$ cat src/rtl/ps2_pkg.sv
// ps2_pkg: shared state encoding, scan-code prefixes and default timing for the PS/2 decoder
package ps2_pkg;
    typedef enum logic [1:0] {IDLE, DATA, PARITY, STOP} state_t;
    localparam logic [7:0] BREAK_CODE = 8'hF0;
    localparam logic [7:0] EXT_CODE = 8'hE0;
    localparam int DEF_FILTER_LEN = 8;
    localparam int DEF_TIMEOUT_CYCLES = 100000;
endpackage

$ cat src/rtl/ps2_line_filter.sv
// ps2_line_filter: 2-FF synchronizer, glitch filter and falling-edge detect for one PS/2 line
module ps2_line_filter #(
    parameter int FILTER_LEN = 8
) (
    input  logic clk,
    input  logic reset_n,
    input  logic line,
    output logic filt,
    output logic fall
);
    localparam int CW = $clog2(FILTER_LEN + 1);
    logic [1:0]    sync;
    logic [CW-1:0] cnt;
    logic          filt_d;
    // synchronize, then only follow the line once it has disagreed with filt for FILTER_LEN samples
    always_ff @(posedge clk or negedge reset_n) begin
        if (!reset_n) begin
            sync   <= 2'b11;
            cnt    <= '0;
            filt   <= 1'b1;
            filt_d <= 1'b1;
        end else begin
            sync   <= {sync[0], line};
            filt_d <= filt;
            if (sync[1] == filt) cnt <= '0;
            else if (cnt == CW'(FILTER_LEN - 1)) begin
                filt <= sync[1];
                cnt  <= '0;
            end else cnt <= cnt + 1'b1;
        end
    end
    assign fall = filt_d & ~filt;
endmodule

$ cat src/rtl/ps2_key_decoder.sv
// ps2_key_decoder: PS/2 frame receiver reporting make codes and dropping release/extended sequences
module ps2_key_decoder
    import ps2_pkg::*;
#(
    parameter int FILTER_LEN = DEF_FILTER_LEN,
    parameter int TIMEOUT_CYCLES = DEF_TIMEOUT_CYCLES
) (
    input  logic       clk,
    input  logic       reset_n,
    input  logic       ps2_clk,
    input  logic       ps2_data,
    output logic [7:0] code,
    output logic       set_signal,
    output logic       err
);
    localparam int TW = $clog2(TIMEOUT_CYCLES + 1);
    state_t        state;
    logic [2:0]    bit_cnt;
    logic [7:0]    shreg;
    logic          parity_ok;
    logic [TW-1:0] tmo;
    logic          brk;
    logic          ext;
    logic          clk_filt;
    logic          clk_fall;
    logic          data_filt;

    ps2_line_filter #(.FILTER_LEN(FILTER_LEN)) u_clk_filter (
        .clk(clk), .reset_n(reset_n), .line(ps2_clk), .filt(clk_filt), .fall(clk_fall)
    );
    ps2_line_filter #(.FILTER_LEN(FILTER_LEN)) u_data_filter (
        .clk(clk), .reset_n(reset_n), .line(ps2_data), .filt(data_filt), .fall()
    );

    // frame FSM: one bit per filtered ps2_clk falling edge, timeout abandons partial frames
    always_ff @(posedge clk or negedge reset_n) begin
        if (!reset_n) begin
            state      <= IDLE;
            bit_cnt    <= '0;
            shreg      <= '0;
            parity_ok  <= 1'b0;
            tmo        <= '0;
            brk        <= 1'b0;
            ext        <= 1'b0;
            code       <= 8'h00;
            set_signal <= 1'b0;
            err        <= 1'b0;
        end else begin
            set_signal <= 1'b0;
            err        <= 1'b0;
            if (clk_fall) begin
                tmo <= '0;
                case (state)
                    IDLE: begin
                        if (!data_filt) begin
                            state   <= DATA;
                            bit_cnt <= '0;
                        end else err <= 1'b1;
                    end
                    DATA: begin
                        shreg   <= {data_filt, shreg[7:1]};
                        bit_cnt <= bit_cnt + 3'd1;
                        if (bit_cnt == 3'd7) state <= PARITY;
                    end
                    PARITY: begin
                        parity_ok <= data_filt ^ (^shreg);
                        state     <= STOP;
                    end
                    STOP: begin
                        state <= IDLE;
                        if (data_filt && parity_ok) begin
                            if (shreg == BREAK_CODE) brk <= 1'b1;
                            else if (shreg == EXT_CODE) ext <= 1'b1;
                            else if (brk || ext) begin
                                brk <= 1'b0;
                                ext <= 1'b0;
                            end else begin
                                code       <= shreg;
                                set_signal <= 1'b1;
                            end
                        end else begin
                            err <= 1'b1;
                            brk <= 1'b0;
                            ext <= 1'b0;
                        end
                    end
                    default: state <= IDLE;
                endcase
            end else if (state != IDLE) begin
                if (tmo == TW'(TIMEOUT_CYCLES - 1)) begin
                    err     <= 1'b1;
                    state   <= IDLE;
                    bit_cnt <= '0;
                    tmo     <= '0;
                    brk     <= 1'b0;
                    ext     <= 1'b0;
                end else tmo <= tmo + 1'b1;
            end
        end
    end
endmodule

$ cat config.mk
export PLATFORM = asap7
export DESIGN_NAME = ps2_key_decoder
export DESIGN_NICKNAME = d
export VERILOG_FILES = /design/src/rtl/ps2_pkg.sv /design/src/rtl/ps2_line_filter.sv /design/src/rtl/ps2_key_decoder.sv
export SDC_FILE = /design/constraint.sdc
export NUM_CORES = 1
export LEC_CHECK = 0
export ABC_AREA = 1
export BUFFER_PORTS_ARGS = -buffer_cell BUFx2_ASAP7_75t_R
export CORE_ASPECT_RATIO = 0.5
export CORE_UTILIZATION = 50
export CORNER = WC
export CTS_BUF_LIST = BUFx8_ASAP7_75t_R
export CTS_CLUSTER_DIAMETER = 5
export DETAILED_ROUTE_END_ITERATION = 16
export PLACE_DENSITY = 0.69
export SLEW_MARGIN = 20
export SYNTH_ARGS = -nofsm -noshare
export SYNTH_HDL_FRONTEND = slang
export SYNTH_SLANG_ARGS = --single-unit
$ cat constraint.sdc
# times in ps, capacitances in fF
create_clock -name clk -period 520 [get_ports clk]
set_input_delay 156 -clock clk [delete_from_list [all_inputs] [get_ports clk]]
set_output_delay 156 -clock clk [all_outputs]
set_load 5 [all_outputs]
==> results of run 1 <==
Yosys cell counts (2+ instances only):
cell type	instances	area share, %
INVx1	59	5.3
NAND2x1	48	8.6
AOI211x1	2	0.72
OR3x1	9	1.6
OA21x2	13	2.7
AOI21x1	9	2.2
NOR2x1	35	6.3
AO21x1	11	2.0
AND2x2	19	3.4
NOR3x1	3	0.99
XOR2x2	11	3.6
NAND2x2	4	1.2
NOR2x2	2	0.60
OAI21x1	24	5.8
BUFx2	3	0.45
NAND3x1	9	3.0
INVx2	3	0.36
DFFASRHQNx1	58	45
AND3x1	18	3.2
worst min-delay path by stage:
stage,startpoint,endpoint,depth (start not counted)
after floorplan,u_clk_filter.sync[0],u_clk_filter.sync[1],1
after global placement,u_clk_filter.sync[0],u_clk_filter.sync[1],1
after detailed placement,u_clk_filter.sync[0],u_clk_filter.sync[1],1
after CTS,u_clk_filter.sync[0],u_clk_filter.sync[1],1
after global routing,u_clk_filter.sync[0],u_clk_filter.sync[1],1
final,u_clk_filter.sync[0],u_clk_filter.sync[1],1
through the flow:
| step | power [uW] | instance area [um^2] | cells | hold slack, ps | util [%] |
|---|---|---|---|---|---|
| after floorplan | 143.8 | 51.09 | 407 | 67.23 | - |
| after global placement | 152.9 | 53.26 | 469 | 67.44 | 56.86 |
| after detailed placement | 154.3 | 53.26 | 469 | 68.21 | 56.86 |
| after CTS | 248.4 | 55.37 | 484 | 68.20 | 59.11 |
| after global routing | 256.5 | 55.37 | 484 | 70.94 | 59.11 |
| final | 246.5 | 55.37 | 484 | 68.07 | 59.11 |
cell type report:
type	instances	area [um^2]	area share (%)
clock inverter	5	0.3645	0.6582
sequential	58	21.99	39.71
tie	58	2.537	4.581
timing repair buffer	16	1.196	2.159
multi-input combinational	225	23.33	42.13
inverter	62	2.756	4.976
tap	50	1.458	2.633
clock buffer	10	1.750	3.160
power by group through the flow:
stage / clock [uW] / sequential, uW / combinational (uW)
CTS: 95.2 / 83.1 / 70.1
finish: 93.8 / 83.0 / 69.7
floorplan: 0 / 83.5 / 60.3
detailed placement: 0 / 84.5 / 69.9
global route: 99.1 / 83.5 / 74.0
global placement: 0 / 83.9 / 69.0
flip-flops by register name, summed over array words and instances, names as in the netlist, 2 cells and up:
register / flops
bit_cnt: 3
code: 8
shreg: 8
state: 2
tmo: 17
u_clk_filter.cnt: 4
u_clk_filter.sync: 2
u_data_filter.cnt: 4
u_data_filter.sync: 2
per-layer routing:
layer,part of all wire [%],vias to the layer above
M3,50,128
M7,0,-
M4,7.1,24
M5,2.3,0
M1,-,1198
M2,40,1743
M6,0,0
logic make-up (layout without fill, tap and decap cells):
logic type / Yosys count / after routing / share of synthesized area, %
simple gates: 151 / 151 / 29.88
buf+inv: 66 / 93 / 6.661
compound gates: 62 / 62 / 14.16
flops: 58 / 58 / 45.24
xor+xnor: 12 / 12 / 3.960
other cells: 1 / 58 / 0.09001
worst max-delay path, stage by stage (launching register included):
cell and delay, ps:
DFFASRHQNx1 109, NOR2x1 52, AND3x1 54, NAND2x1 47
OAI21x1 31, NAND2x1 65, NOR2x1 36, OAI21x1 22
==> results_dict.tcl, run 1 <==
set metrics [dict create \
    outcome "finished clean" \
    io_buffers 13 \
    grt_use_m4_pct 2.669 \
    grt_max_degree 34 \
    final_antenna_net_count 0 \
    slew_headroom_pct 47.78 \
    syn_area_per_cell_um2 0.1388 \
    drv_cap 0 \
    path_class "flop to flop" \
    cp.required_ps 561 \
    via_per_inst 6.390 \
    finalSetupViolCount 0 \
    fin_setup_tns_ps 0 \
    netlist_instances 350 \
    gp_congestion 0.5745 \
    critPathMaxFanout 6 \
    fmax_mhz 2211 \
    core_um2 93.68 \
    top_usage_layer "M2" \
    dieArea_um2 143.0 \
    async_flop_share_pct 100.0 \
    arrival_ps 493 \
    reg2reg_to "bit_cnt[0]" \
    mostFrequentLayoutCells "59 x INVx1, 58 x DFFASRHQNx1, 58 x TIEHIx1, 48 x NAND2x1, 35 x NOR2x1" \
    power_frac_comb_pct 28.3 \
    synth_warnings 1 \
    finalNetCount 434 \
    fp.dieW_um 15.94 \
    ys_seq_area_share_pct 45.24 \
    synth_cell_types 29 \
    r2r_slack_ps 68 \
    p_per_area_nw_per_um2 4451 \
    reg2reg_depth 7 \
    wl_per_cell_um 1.620 \
    grt_pass1_vias 2895 \
    num_antenna_cells 0 \
    maxSlewViolCount 0 \
    setup_slack_ps 67.69 \
    r2r-start "tmo[0]" \
    m3WireLength_um 395 \
    drt_wl_total_um 784 \
    numCtsBuffers 9 \
    hpwlAfterDp_um 589.6 \
    cts_tree "done" \
    fill_cells 496 \
    route.vias.total 3093 \
    irDropWorstVdd_v 0.001544 \
    fin_skew_ps 3.685 \
    p_int_uw 152.2 \
    startpoint_type "flop" \
    grtUsageTotal_pct 7.485 \
    layout-drive-gt1-share_pct 19.82 \
    synth-seq-cells 58 \
    dp_slack_ps 74.19 \
    initial_core_util_pct 51.88 \
    pwr-share-seq_pct 33.7 \
    grt_pass1_wl_um 1331 \
    drt_iter0_drc 52 \
    die_h_um 8.971 \
    switchingPower_uw 93.70 \
    cp-end-kind "flop" \
    m3_usage_pct 14.90 \
    clock-sinks 58 \
    post-route-period-util_pct 86.98 \
    cts_resized 0 \
    ioPinCount 14 \
    postCtsSetupRepairBufs 0 \
    p_sw_share_pct 38.02 \
    htree_levels 3 \
    rsz0062_at_grt "no" \
    clock_latency_ps 74 \
    cp-endpoint "bit_cnt[0]" \
    cts.path.max_buffers 2 \
    m2Wirelength_um 314 \
    setup.worst_path.start "tmo[0]" \
    ctsHoldBuffers 0 \
    fin_crit_ps 452.3 \
    drcViolationCount 0 \
    hold_class "flop to flop" \
    layout_commonest_cell "INVx1" \
    clkTransAtPathRegs_ps 20 \
    num_rows 25 \
    finalHoldViolations 0 \
    syn_area_um2 48.60 \
    gr-total-overflow 0 \
    synth_top_flop_cell "DFFASRHQNx1" \
    worst_pin_slew_ps 167.1 \
    syn2layout_area_growth_pct 13.95 \
    grtUsagem2_pct 16.85 \
    root_buffer "BUFx8" \
    wl_m4_um 56 \
    drt-pass1-iter-count 3 \
    pwr-share-clk_pct 38.1 \
    p_leak_uw 0.5769 \
]
Note: power is estimated with default switching activity, not from simulation.
==> run 2, diff against run 1 <==
--- a/config.mk
+++ b/config.mk
@@ -9,2 +9,3 @@
 export BUFFER_PORTS_ARGS = -buffer_cell BUFx2_ASAP7_75t_R
+export CAP_MARGIN = 15
 export CORE_ASPECT_RATIO = 0.5
==> constraint.sdc (replaced) <==
# times in ps, capacitances in fF
create_clock -name clk -period 520 [get_ports clk]
set_input_delay 26 -clock clk [delete_from_list [all_inputs] [get_ports clk]]
set_output_delay 26 -clock clk [all_outputs]
set_load 5 [all_outputs]
==> results_dict.tcl, run 2 (synthesis results as in run 1) <==
set metrics [dict create \
    core_um2 93.68 \
    cts.path.max_buffers 2 \
    die_h_um 8.971 \
    wl_m4_um 54 \
    via_per_inst 6.188 \
    power_frac_comb_pct 28.0 \
    fin_crit_ps 456.3 \
    drt-pass1-iter-count 2 \
    cp-end-kind "flop" \
    grt_pass1_wl_um 1316 \
    drcViolationCount 0 \
    pwr-share-seq_pct 33.0 \
    finalNetCount 443 \
    gp_congestion 0.5373 \
    finalHoldViolations 0 \
    root_buffer "BUFx8" \
    clock_latency_ps 75 \
    layout_commonest_cell "INVx1" \
    final_area_um2 56.13 \
    m2Wirelength_um 313 \
    startpoint_type "flop" \
    drv_cap 0 \
    clock-sinks 58 \
    irDropWorstVdd_v 0.001582 \
    fp.dieW_um 15.94 \
    postCtsSetupRepairBufs 0 \
    switchingPower_uw 99.37 \
    finalPower_uw 250.8 \
    final_antenna_net_count 0 \
    placed_area_um2 53.25 \
    hpwlAfterDp_um 584.3 \
    m3WireLength_um 392 \
    ctsHoldBuffers 9 \
    fmax_mhz 2191 \
    p_leak_uw 0.5872 \
    finalSetupViolCount 0 \
    critPathMaxFanout 9 \
    pwr-share-clk_pct 38.9 \
    utilization_pct 59.92 \
    io_buffers 13 \
    mostFrequentLayoutCells "59 x INVx1, 58 x DFFASRHQNx1, 58 x TIEHIx1, 48 x NAND2x1, 35 x NOR2x1" \
    path_class "flop to flop" \
    largestRegisters "tmo (17), code (8), shreg (8)" \
    fin_skew_ps 4.466 \
    syn2layout_area_growth_pct 15.51 \
    outcome "finished clean" \
    p_sw_share_pct 39.62 \
    num_antenna_cells 0 \
    worst_pin_slew_ps 174.2 \
    wl_per_cell_um 1.571 \
    cts_tree "done" \
    numCtsBuffers 9 \
    gr-total-overflow 0 \
    num_rows 25 \
    largest-register "tmo" \
    p_int_uw 150.9 \
    clkTransAtPathRegs_ps 22 \
    hold_class "input pin to async pin" \
    whs_ps 6.199 \
    drt_iter0_drc 90 \
    post-route-period-util_pct 87.75 \
    layout-drive-gt1-share_pct 21.62 \
    maxSlewViolCount 0 \
    largest_register_ffs 17 \
    slew_headroom_pct 45.55 \
    cts_resized 0 \
    htree_levels 3 \
    fin_setup_tns_ps 0 \
    grt_max_degree 26 \
    rsz0062_at_grt "no" \
    route.vias.total 3057 \
    grt_pass1_vias 2885 \
    grtUsageTotal_pct 7.380 \
    p_per_area_nw_per_um2 4469 \
    ioPinCount 14 \
    drt_wl_total_um 776 \
    initial_core_util_pct 51.88 \
    cp.required_ps 564 \
    arrival_ps 500 \
    dieArea_um2 143.0 \
]
[run 2: cell types whose count changed in the layout (fill, tap and decap cells not counted), sizes merged]
| cell | change |
|---|---|
| BUF | +8 |
| INV | +2 |
[run 2: path summary, 6_finish.rpt]
| check | to | cells after the start | slack, ps | from |
|---|---|---|---|---|
| max | tmo[9] | 7 | 64 | u_clk_filter.filt |
| min | bit_cnt[0] | 3 | 6 | reset_n |
| max reg2reg | tmo[9] | 7 | 64 | u_clk_filter.filt |
| min reg2reg | u_clk_filter.sync[1] | 1 | 66 | u_clk_filter.sync[0] |
| max in group asynchronous | tmo[16] | 4 | 363 | reset_n |
| min in group clk | u_data_filter.sync[0] | 4 | 27 | ps2_data |
[run 2: stage by stage]
stage | instances | setup slack, ps
finish | 494 | 63.69
global route | 494 | 45.24
CTS | 494 | 64.98
detailed placement | 469 | 66.93
global placement | 469 | 80.95
floorplan | 407 | 98.34
[run 2: power by group through the flow]
stage	sequential [uW]	clock (uW)	combinational (uW)
after detailed placement	84.4	0	69.4
after floorplan	83.5	0	60.3
after global placement	83.8	0	68.4
after CTS	82.9	99.0	70.6
after global routing	83.3	103	74.6
final	82.8	97.6	70.3
[run 2: metal layers]
| layer | GRT usage (%) | vias to the layer above | share of wire, % |
|---|---|---|---|
| M1 | - | 1217 | - |
| M2 | 16.65 | 1704 | 40 |
| M3 | 14.31 | 115 | 51 |
| M4 | 3.091 | 21 | 7.0 |
| M5 | 2.063 | 0 | 1.9 |
| M6 | 0 | 0 | 0 |
| M7 | 0 | - | 0 |
[run 2: cell type report]
class                   instances  area, um^2
fillers                       487       37.54
multi-input cells             225       23.33
flip-flops and latches         58       21.99
inverters                      62       2.756
tie cells                      58       2.537
repair buffers                 25       1.837
clock buffers                   9       1.575
well taps                      50       1.458
clock inverters                 7      0.6561
[run 2: worst max-delay path: stages, from the launching register on]
cell,delay [ps]
DFFASRHQNx1,115
NAND2x2,63
NAND2x2,50
INVx2,55
NOR2x1,42
NAND2x1,31
XOR2x2,47
NOR2x1,15
